==> config.mk <==
export PLATFORM = ihp-sg13g2
export DESIGN_NAME = cnt_rr_sched
export DESIGN_NICKNAME = d
export VERILOG_FILES = /design/src/rtl/cnt_sched_pkg.sv /design/src/rtl/cnt_core.sv /design/src/rtl/cnt_rr_sched.sv
export SDC_FILE = /design/constraint.sdc
export NUM_CORES = 1
export LEC_CHECK = 0
export BUFFER_PORTS_ARGS = -buffer_cell sg13g2_buf_4
export CORE_ASPECT_RATIO = 0.5
export CORE_UTILIZATION = 32
export DETAILED_ROUTE_END_ITERATION = 16
export PLACE_DENSITY = 0.59
export REMOVE_ABC_BUFFERS = 1
export SLEW_MARGIN = 20
export SYNTH_ARGS = -nofsm -noshare
export SYNTH_HDL_FRONTEND = slang
export SYNTH_SLANG_ARGS = --single-unit
==> constraint.sdc <==
create_clock -name clk -period 1.55 [get_ports clk]
set_clock_uncertainty 0.15 [all_clocks]
set_input_delay 0.31 -clock clk [delete_from_list [all_inputs] [get_ports clk]]
set_output_delay 0.31 -clock clk [all_outputs]
set_load 0.02 [all_outputs]
==> src/rtl/cnt_sched_pkg.sv <==
// Shared types and the round-robin pick function for the counter scheduler.
// The request struct is sized by the package geometry; the top defaults to the same values.
package cnt_sched_pkg;

  localparam int N_REQ  = 4;
  localparam int CNT_W  = 4;
  localparam int STEP_W = 4;

  typedef enum logic [1:0] {
    IDLE = 2'd0,
    LOAD = 2'd1,
    RUN  = 2'd2,
    DONE = 2'd3
  } state_e;

  typedef struct packed {
    logic              load_en;
    logic [CNT_W-1:0]  load;
    logic              down;
    logic [STEP_W-1:0] steps;
  } req_t;

  // First set bit of valid at or after ptr, wrapping modulo n; returns ptr when none is set.
  function automatic int rr_pick(input logic [31:0] valid, input int ptr, input int n);
    int idx;
    rr_pick = ptr;
    for (int k = n - 1; k >= 0; k--) begin
      idx = (ptr + k) % n;
      if (valid[idx[4:0]]) begin
        rr_pick = idx;
      end
    end
  endfunction

endpackage

==> src/rtl/cnt_core.sv <==
// Loadable up/down counter datapath; load has priority over counting, wraps modulo 2^WIDTH.
module cnt_core #(
  parameter int WIDTH = 4
) (
  input  logic             clk,
  input  logic             rstn,
  input  logic             en,
  input  logic             load_en,
  input  logic [WIDTH-1:0] load,
  input  logic             down,
  output logic [WIDTH-1:0] count,
  output logic             rollover
);

  logic [WIDTH-1:0] count_q, count_d;

  // Next counter value
  always_comb begin
    count_d = count_q;
    if (en) begin
      if (load_en) begin
        count_d = load;
      end else if (down) begin
        count_d = count_q - {{(WIDTH-1){1'b0}}, 1'b1};
      end else begin
        count_d = count_q + {{(WIDTH-1){1'b0}}, 1'b1};
      end
    end else begin
      count_d = count_q;
    end
  end

  // Counter register
  always_ff @(posedge clk or negedge rstn) begin
    if (!rstn) begin
      count_q <= {WIDTH{1'b0}};
    end else begin
      count_q <= count_d;
    end
  end

  assign count    = count_q;
  assign rollover = &count_q;

endmodule

==> src/rtl/cnt_rr_sched.sv <==
// Round-robin scheduler sharing one cnt_core among NREQ requesters.
// Each granted operation runs IDLE -> [LOAD] -> [RUN x steps] -> DONE.
module cnt_rr_sched
  import cnt_sched_pkg::*;
#(
  parameter int NREQ  = N_REQ,
  parameter int WIDTH = CNT_W,
  parameter int STEPW = STEP_W
) (
  input  logic                     clk,
  input  logic                     rstn,
  input  logic [NREQ-1:0]          req_valid,
  output logic [NREQ-1:0]          req_ready,
  input  logic [NREQ-1:0]          req_load_en,
  input  logic [NREQ*WIDTH-1:0]    req_load,
  input  logic [NREQ-1:0]          req_down,
  input  logic [NREQ*STEPW-1:0]    req_steps,
  output logic                     busy,
  output logic [$clog2(NREQ)-1:0]  owner,
  output logic [WIDTH-1:0]         count,
  output logic                     rollover,
  output logic                     done_valid,
  output logic [$clog2(NREQ)-1:0]  done_id,
  output logic [WIDTH-1:0]         done_count
);

  localparam int IDW = $clog2(NREQ);

  state_e           state_q, state_d;
  logic [IDW-1:0]   rr_ptr_q, rr_ptr_d;
  logic [IDW-1:0]   owner_q, owner_d;
  logic [IDW-1:0]   done_id_q, done_id_d;
  logic [WIDTH-1:0] done_count_q, done_count_d;
  req_t             op_q, op_d;
  logic [IDW-1:0]   winner_s;
  logic             any_valid_s;
  logic [WIDTH-1:0] load_a [NREQ];
  logic [STEPW-1:0] steps_a [NREQ];

  for (genvar g = 0; g < NREQ; g++) begin : g_unpack
    assign load_a[g]  = req_load[g*WIDTH +: WIDTH];
    assign steps_a[g] = req_steps[g*STEPW +: STEPW];
  end

  assign any_valid_s = |req_valid;
  assign winner_s    = IDW'(rr_pick(32'(req_valid), 32'(rr_ptr_q), NREQ));

  // One-hot accept strobe; held low while reset is asserted
  always_comb begin
    req_ready = {NREQ{1'b0}};
    if (rstn && (state_q == IDLE) && any_valid_s) begin
      req_ready[winner_s] = 1'b1;
    end else begin
      req_ready = {NREQ{1'b0}};
    end
  end

  // Next-state and capture logic
  always_comb begin
    state_d      = state_q;
    rr_ptr_d     = rr_ptr_q;
    owner_d      = owner_q;
    op_d         = op_q;
    done_id_d    = done_id_q;
    done_count_d = done_count_q;
    case (state_q)
      IDLE: begin
        if (any_valid_s) begin
          op_d.load_en = req_load_en[winner_s];
          op_d.load    = load_a[winner_s];
          op_d.down    = req_down[winner_s];
          op_d.steps   = steps_a[winner_s];
          owner_d      = winner_s;
          if (winner_s == IDW'(NREQ - 1)) begin
            rr_ptr_d = {IDW{1'b0}};
          end else begin
            rr_ptr_d = winner_s + {{(IDW-1){1'b0}}, 1'b1};
          end
          if (req_load_en[winner_s]) begin
            state_d = LOAD;
          end else if (steps_a[winner_s] != {STEPW{1'b0}}) begin
            state_d = RUN;
          end else begin
            state_d = DONE;
          end
        end else begin
          state_d = IDLE;
        end
      end
      LOAD: begin
        if (op_q.steps != {STEPW{1'b0}}) begin
          state_d = RUN;
        end else begin
          state_d = DONE;
        end
      end
      RUN: begin
        op_d.steps = op_q.steps - {{(STEPW-1){1'b0}}, 1'b1};
        if (op_q.steps == {{(STEPW-1){1'b0}}, 1'b1}) begin
          state_d = DONE;
        end else begin
          state_d = RUN;
        end
      end
      DONE: begin
        // Capture so the result stays visible after leaving DONE
        done_id_d    = owner_q;
        done_count_d = count;
        state_d      = IDLE;
      end
      default: begin
        state_d = IDLE;
      end
    endcase
  end

  // Scheduler registers
  always_ff @(posedge clk or negedge rstn) begin
    if (!rstn) begin
      state_q      <= IDLE;
      rr_ptr_q     <= {IDW{1'b0}};
      owner_q      <= {IDW{1'b0}};
      done_id_q    <= {IDW{1'b0}};
      done_count_q <= {WIDTH{1'b0}};
      op_q         <= {$bits(req_t){1'b0}};
    end else begin
      state_q      <= state_d;
      rr_ptr_q     <= rr_ptr_d;
      owner_q      <= owner_d;
      done_id_q    <= done_id_d;
      done_count_q <= done_count_d;
      op_q         <= op_d;
    end
  end

  cnt_core #(
    .WIDTH (WIDTH)
  ) u_core (
    .clk      (clk),
    .rstn     (rstn),
    .en       ((state_q == LOAD) || (state_q == RUN)),
    .load_en  (state_q == LOAD),
    .load     (op_q.load),
    .down     (op_q.down),
    .count    (count),
    .rollover (rollover)
  );

  assign busy       = (state_q != IDLE);
  assign owner      = owner_q;
  assign done_valid = (state_q == DONE);
  assign done_id    = (state_q == DONE) ? owner_q : done_id_q;
  assign done_count = (state_q == DONE) ? count : done_count_q;

endmodule

After elaboration in Yosys (flattened, before gate mapping)
Cells that the tools add are included.
Operators by class
  $add $sub $neg: 7
  multipliers: 0
  divide/modulo/power cells: 0
  $lt $le $gt $ge: 7
  eq/ne operators: 6
  shift-type cells: 0
  mux-type cells: 38
  bitwise operators: 4
  reductions and logical operators: 16
Operators with widths (count)
  $mux 4: 9
  $lt 5x6->1 const B: 3
  $bmux 4 s2: 2
  $mux 2: 8
  $mux 1: 10
  $bmux 1 s3: 3
  $pmux 2 s4: 1
  $pmux 4 s2: 1
  $reduce_bool 4->1: 2
  $sub 4x1->4 const B: 2
  $bmux 1 s2: 3
  $eq 2x2->1 const B: 3
  $lt 2x6->1 const B: 1
  $reduce_or 2->1: 3
  $add 2x1->2 const B: 2
  $add 2x2->2 const B: 2
  $add 4x1->4 const B: 1
  $eq 4x1->1 const B: 1
  $reduce_and 2->1: 2
  $reduce_and 4->1: 1
  $reduce_bool 2->1: 2
  $reduce_or 4->1: 1
  $and 1x1->1 const A: 3
  $ge 3x3->1 const B: 1
  9 further kinds: 11
Word-level totals
  register bits after elaboration: 25
  latch bits: 0
  bits in writable memories: 0
  memory bits (read-only): 0
  bits of input ports: 46
  output and inout bits: 19
  memories kept: 0

Logic depth before layout (Yosys ltp)
Gate-level depths: netlist of the first run.
  depth after elaboration: 18
  depth in mapped cells: 9
  gate-level depth less buffers: 7

By module
Synthesis of the first run repeated with hierarchy kept, for this count alone.
Second synthesis, totals
  cells, all modules: 156
  area, all modules: 2890.2 um^2
By module, submodules not included
  cnt_rr_sched: instances 1, cells an instance 122, area each 2380.4 um^2
  cnt_core: instances 1, cells an instance 34, area each 509.8 um^2

Least setup slack after synthesis of the first run
OpenSTA, ideal clock, no wires.
  path kind: input to output
  start: input req_valid[2]
  end: output req_ready[3]
  arrival time: 1.176 ns
  required time: 1.090 ns
  slack: -0.086 ns
  stages: 7
  path buffers: 2
  path through: nor2_1 > nand2_1 > a221oi_1 > buf_2 > buf_2 > nand3_1 > a21oi_1
Between the ends
  cells in the longest elaborated chain, start to end: 11
  elaborated cells between the ends (all ways): 20
  those cells by class: 2 x order compare; 15 x mux; 3 x reduce/logical
RTL lines
  start: declaration: line cnt_rr_sched.sv:12  | input logic [NREQ-1:0] req_valid,
  $bmux 1 s3: line cnt_sched_pkg.sv:29  | if (valid[idx[4:0]]) begin
  $mux 1 (implied by the code): line cnt_sched_pkg.sv:29
  $mux 2 (4 in a row): line cnt_sched_pkg.sv:29
  $lt 2x3->1 (implied by the code) / $ge 2x1->1 (equally long branches): line cnt_rr_sched.sv:52  | req_ready[winner_s] = 1'b1;
  $logic_and 1x1->1 (implied by the code): line cnt_rr_sched.sv:52
  $mux 1 (implied by the code): line cnt_rr_sched.sv:52
  $demux 1 s2: line cnt_rr_sched.sv:52
  $mux 4 (*): line cnt_rr_sched.sv:51  | if (rstn && (state_q == IDLE) && any_valid_s) begin
  end: declaration: line cnt_rr_sched.sv:13  | output logic [NREQ-1:0] req_ready,
Every way passes the cells marked *; elsewhere a longest branch is shown, timed or not. The select of a mux whose other input is x is not followed.

Worst setup path in the final report of the first run
  start: register rr_ptr_q[0]
  end: output req_ready[2]
Between the ends
  cells in the longest elaborated chain, start to end: 14
  elaborated cells between the ends (all ways): 27
  those cells by class: 3 x add/sub; 2 x order compare; 15 x mux; 3 x bitwise; 4 x reduce/logical
RTL lines
  start: declaration: line cnt_rr_sched.sv:30  | logic [IDW-1:0] rr_ptr_q, rr_ptr_d;
  start signal: assignment: line cnt_rr_sched.sv:121  | rr_ptr_q <= {IDW{1'b0}};
  start signal: assignment: line cnt_rr_sched.sv:128  | rr_ptr_q <= rr_ptr_d;
  $add 2x2->2: line cnt_sched_pkg.sv:28  | idx = (ptr + k) % n;
  $reduce_or 2->1 (no source line)
  $and 1x1->1 (no source line)
  $bmux 1 s3: line cnt_sched_pkg.sv:29
  $mux 1 (implied by the code): line cnt_sched_pkg.sv:29
  $mux 2 (3 in a row): line cnt_sched_pkg.sv:29
  $mux 2 (*): line cnt_sched_pkg.sv:29
  $lt 2x3->1 (implied by the code) / $ge 2x1->1 (equally long branches): line cnt_rr_sched.sv:52
  $logic_and 1x1->1 (implied by the code): line cnt_rr_sched.sv:52
  $mux 1 (implied by the code): line cnt_rr_sched.sv:52
  $demux 1 s2 (*): line cnt_rr_sched.sv:52
  $mux 4 (*): line cnt_rr_sched.sv:51
Marked as above.

==> flow_summary.ini, run 1 <==
[run_status]
status = complete, but fails checks
violations = setup timing

[cells_and_area]
final_nets = 308
fin_cells = 263
areaGrowthSynthToFinish_pct = 46.8
drive_gt1_share_pct = 34.2
antennaDiodeCount = 0
final_common_cell = buf_4
final_cell_mix = 70 x buf_4, 34 x buf_1, 25 x mux2_1, 24 x dfrbpq_1, 15 x nor2_1

[power]
p_leak_uw = 0.308
vdd_drop_max_uv = 6680
powerDensity_nw_per_um2 = 846

[clock_tree]
cts_buffers = 5
root_buffer = buf_4
clk_pin_slew_ns = 0.05
clock-sinks = 25
postCtsHoldBufs = 0
htree_num_levels = 2
clock_latency_ns = 0.20
cts_tree = done
clockBufferDepth = 2

[global_routing]
grt_first_pass_wirelength_mm = 10.2
grt_max_degree = 9
antenna_found_initial = 0
gr-total-overflow = 0
grt_pass1_vias = 1550
grt_usage_pct = 5.12

[timing]
slew_violations = 0
hold_violations = 0
post-route-period-util_pct = 104
finalSetupTns_ns = -0.191
rsz0062_at_grt = yes
setup_viol = 6
period_minus_slack_ns = 1.62
fin_ws_ns = -0.0677
fmax_mhz = 618
timing.slew.headroom_pct = 90.2
drv_fanout = 0
tightest_slew_ns = 0.246

[job]
timing.max_cap.violations = 0

[placement]
dp.cells = 244
hpwl_mm = 5.23
port_buffers = 64
globalplace.congestion = 0.525

[routing]
antenna_left = 0
vias = 1440
drt_iter0_markers = 60
wl_per_cell_um = 24.6
wirelength_mm = 6.47
routed_via_density = 5.48
drtPass1Iterations = 4
drc = 0

[synthesis]
syn_inst = 157
synth_cell_types = 31
synth_area_um2 = 2890
ys_seq_area_share_pct = 42.4
yosys_warnings = 1
ys_seq_elements = 25
netlist.area_leader.share_pct = 42.4
yosys.area.top_type = dfrbpq_1
synthFlopType = dfrbpq_1
syn_area_per_cell_um2 = 18.4
synthTopCellsByArea = dfrbpq_1 42%, mux2_1 16%, mux4_1 7.9%, nor2_1 4.0%, nand2_1 3.8%

[die]
die_w_um = 169
nWellTaps = 0
dieArea_um2 = 17300
dieHeight_um = 102
ios = 65
row_count = 17
core_um2 = 8610
initial_core_util_pct = 33.6

[critical_path]
cpMostUsedCell = a21oi_2
start_kind = flip-flop
crit_arrival_ns = 1.16
endpoint_kind = output pin
crit_fanout = 4
criticalPathCategory = reg2out
crit_slowest_cell = dfrbpq_2
crit_path_max_incr_delay_ns = 0.21
path_cells = nand2b_2 -> a21oi_2 -> a221oi_1 -> buf_4 -> nand3b_1 -> a21oi_2 -> buf_8
cp_data_required_time_ns = 1.09

[hold_path]
min_path_type = reg2reg
stage by stage:
step	setup WS, ns	power (uW)	area [um^2]	util (%)	hold WS (ns)
final	-0.0677	3590	4240	49.3	0.170
after CTS	-0.0445	3540	4140	48.1	0.173
after floorplan	-0.652	2580	2800	-	0.133
after global placement	-0.0730	3210	3990	46.4	0.156
after global routing	-0.187	3830	4240	49.3	0.190
after detailed placement	-0.135	3240	3990	46.4	0.160
registers in the layout, summed over array words and instances (netlist names):
register	flops
done_count_q	4
op_q	9
done_id_q	2
owner	2
state_q	2
u_core.count	4
rr_ptr_q	2
per-layer routing:
layer | share of wire (%) | routed length [um] | GRT usage [%] | vias to the layer above
Metal1 | - | - | - | 796
Metal2 | 57 | 3690 | 13.3 | 636
Metal3 | 43 | 2760 | 7.81 | 8
Metal4 | 0.40 | 26 | 0 | 0
Metal5 | 0 | 0 | 0 | -
worst paths after layout:
path                              from      endpoint  slack, ns  depth (start not counted)
min                            op_q[6]       op_q[6]       0.17                          1
min in group asynchronous         rstn   rr_ptr_q[0]       0.39                          2
max reg2reg                rr_ptr_q[0]    state_q[0]      -0.02                          8
min reg2reg                    op_q[6]       op_q[6]       0.17                          1
max in group asynchronous         rstn  done_id_q[1]       0.54                          3
max                        rr_ptr_q[0]  req_ready[2]      -0.07                          7
report_power, final:
group          internal, uW  switching [uW]
registers              1340             162
logic                  1050             760
clock network           125             144
total                  2520            1070
cell type report:
| class | instances | area [um^2] |
|---|---|---|
| Inverter | 5 | 27.2 |
| Sequential cell | 25 | 1230 |
| Multi-Input combinational cell | 120 | 1580 |
| Clock buffer | 5 | 72.6 |
| Timing Repair Buffer | 105 | 1320 |
| Fill cell | 500 | 4360 |
| Clock inverter | 3 | 16.3 |
kinds of logic after synthesis:
group	count (synthesis)	share of synthesized area, %
DFF	25	42.4
buffers and inverters	12	3.95
AOI/OAI and AO/OA	22	7.16
muxes	35	26.4
and+or+nand+nor	57	17.1
xor gates and xnor gates	6	3.01
critical path, delay by kind of cell, from the launching register on:
family,cells,cell delay (ns)
DFF,1,0.21
and+or+nand+nor,2,0.29
AOI/OAI and AO/OA,3,0.25
buffers and inverters,2,0.21
cell usage after synthesis (all sizes together), types with 3 or more instances:
| cell | number |
|---|---|
| xnor2 | 3 |
| o21ai | 11 |
| mux2 | 29 |
| dfrbpq | 25 |
| buf | 7 |
| xor2 | 3 |
| a21oi | 9 |
| mux4 | 6 |
| nor3 | 3 |
| nand2 | 16 |
| nor2 | 17 |
| nor2b | 4 |
| nand2b | 5 |
| inv | 5 |
timing repair:
item	in CTS	in global routing
setup endpoints to repair	11	21
resized for setup	6	8
setup buffers	3	9
pin swaps	3	5
Note: power is estimated with default switching activity, not from simulation.
==> run 2: changes to the inputs <==
--- a/config.mk
+++ b/config.mk
@@ -5,11 +5,12 @@
 export SDC_FILE = /design/constraint.sdc
 export NUM_CORES = 1
 export LEC_CHECK = 0
+export ABC_AREA = 1
 export BUFFER_PORTS_ARGS = -buffer_cell sg13g2_buf_4
 export CORE_ASPECT_RATIO = 0.5
 export CORE_UTILIZATION = 32
 export DETAILED_ROUTE_END_ITERATION = 16
-export PLACE_DENSITY = 0.59
+export PLACE_DENSITY = 0.58
 export REMOVE_ABC_BUFFERS = 1
 export SLEW_MARGIN = 20
 export SYNTH_ARGS = -nofsm -noshare
==> flow_summary.ini, run 2 <==
[synthesis]
netlist.area_leader.share_pct = 39.6
ys_seq_area_share_pct = 39.6
yosys_warnings = 1
ys_seq_elements = 25
synth_area_um2 = 3100
synth_cell_types = 28
syn_inst = 228
yosys.area.top_type = dfrbpq_1
synthFlopType = dfrbpq_1
syn_area_per_cell_um2 = 13.6
synthTopCellsByCount = 37 x nand2_1, 25 x dfrbpq_1, 25 x nor2b_1
synthTopCellsByArea = dfrbpq_1 40%, nand2_1 8.7%, nor2b_1 7.3%, nand2_2 6.3%, o21ai_1 5.0%
synth_most_common_cell = nand2_1

[die]
ios = 65
die_w_um = 174
initial_core_util_pct = 32.8
dieHeight_um = 105
dieArea_um2 = 18200
row_count = 18
core_um2 = 9440
nWellTaps = 0

[clock_tree]
clockBufferDepth = 2
root_buffer = buf_8
clk_pin_slew_ns = 0.03
htree_num_levels = 2
clock-sinks = 25
cts_tree = done
postCtsHoldBufs = 0
clock_latency_ns = 0.14
cts_buffers = 5

[timing]
post-route-period-util_pct = 112
hold-worst-slack_ns = 0.155
fin_ws_ns = -0.191
tightest_slew_ns = 0.310
slew_violations = 0
fmax_mhz = 574
setup_viol = 15
hold_violations = 0
period_minus_slack_ns = 1.74
rsz0062_at_grt = yes
timing.slew.headroom_pct = 87.7
drv_fanout = 0

[critical_path]
reg2regPathDepth = 14
crit_fanout = 6
start_kind = flip-flop
cp_data_required_time_ns = 1.09
crit_arrival_ns = 1.28
r2r_slack_ns = -0.18
rr_endpoint = op_q[7]
endpoint_kind = output pin
r2r-start = rr_ptr_q[0]
criticalPathCategory = reg2out

[placement]
placed_area_um2 = 4310
hpwl_mm = 6.46
globalplace.congestion = 0.534
dp.cells = 330
port_buffers = 64

[routing]
routed_via_density = 5.36
drc = 0
antenna_left = 0
wirelength_mm = 7.83
drtPass1Iterations = 4
wl_per_cell_um = 22.3
drt_iter0_markers = 76
vias = 1885

[cells_and_area]
nFillCells = 585
areaGrowthSynthToFinish_pct = 51.8
fin_cells = 352
regMostFlops = op_q
final_nets = 397
final_common_cell = buf_4
antennaDiodeCount = 0
final_cell_mix = 65 x buf_4, 37 x buf_1, 30 x nand2_1, 25 x nand2_2, 24 x inv_1
fin_area_um2 = 4700
largest_register_ffs = 9
drive_gt1_share_pct = 39.8
final_util_pct = 49.8

[global_routing]
grt_max_degree = 9
grt_first_pass_wirelength_mm = 12.5
gr-total-overflow = 0
antenna_found_initial = 0
grt_usage_pct = 5.90
grt_pass1_vias = 2024

[run_status]
violations = setup timing
status = complete, but fails checks

[hold_path]
hold_end = done_count_q[2]
min-delay-start = done_count_q[2]
hold_depth = 2
min_path_type = reg2reg

[job]
timing.max_cap.violations = 0
-- run 2: layout make-up --
type	count	area, um^2	area share, %
inverter	27	169	3.59
multi-input combinational	172	1690	36.0
clock inverter	3	16.3	0.347
sequential	25	1230	26.1
clock buffer	5	118	2.51
timing repair buffer	120	1480	31.4
-- run 2: worst max-delay path by stage --
| stage | slack, ns | to | from | cells after the start |
|---|---|---|---|---|
| after floorplan | -0.13 | req_ready[3] | rr_ptr_q[0] | 9 |
| after global placement | -0.22 | op_q[7] | req_valid[0] | 13 |
| after detailed placement | -0.26 | op_q[7] | req_valid[1] | 13 |
| after CTS | -0.20 | req_ready[3] | rr_ptr_q[0] | 12 |
| after global routing | -0.35 | state_q[0] | rr_ptr_q[0] | 18 |
| final | -0.19 | req_ready[3] | rr_ptr_q[0] | 10 |
-- run 2: critical path: stages, from the launching register on --
cell      delay, ns
dfrbpq_2       0.20
buf_8          0.09
o21ai_1        0.18
nand2_2        0.10
nand2_2        0.05
nand2_2        0.06
nand3_1        0.07
nand3_1        0.12
buf_2          0.11
nor2b_2        0.06
buf_8          0.09
-- run 2: through the flow --
step | setup TNS, ns | setup WS, ns
detailed placement | -3.45 | -0.264
CTS | -2.16 | -0.196
global placement | -2.43 | -0.217
floorplan | -0.439 | -0.127
global route | -4.71 | -0.348
finish | -2.38 | -0.191
-- run 2: cell families after synthesis --
| logic type | Yosys count | share of synthesized area (%) |
|---|---|---|
| compound gates | 51 | 16.8 |
| xor+xnor | 4 | 1.88 |
| buf+inv | 31 | 8.09 |
| flops | 25 | 39.6 |
| mux | 2 | 1.17 |
| simple gates | 115 | 32.5 |
-- run 2: what timing repair did --
item,in CTS,in global routing
setup buffers,11,5
resized for setup,12,20
hold endpoints to repair,0,0
endpoints found under the setup margin,15,17
pin swaps,15,23
-- run 2: routing by layer --
layer	GRT usage (%)	share of wire (%)	wire, um
Metal5	0	0	0
Metal4	0	2.1	161
Metal3	9.50	45	3500
Metal2	14.8	53	4170
Power of run 2 is not shown: default switching activity piles up to over one toggle a cycle in this logic, so the estimate is an artifact.
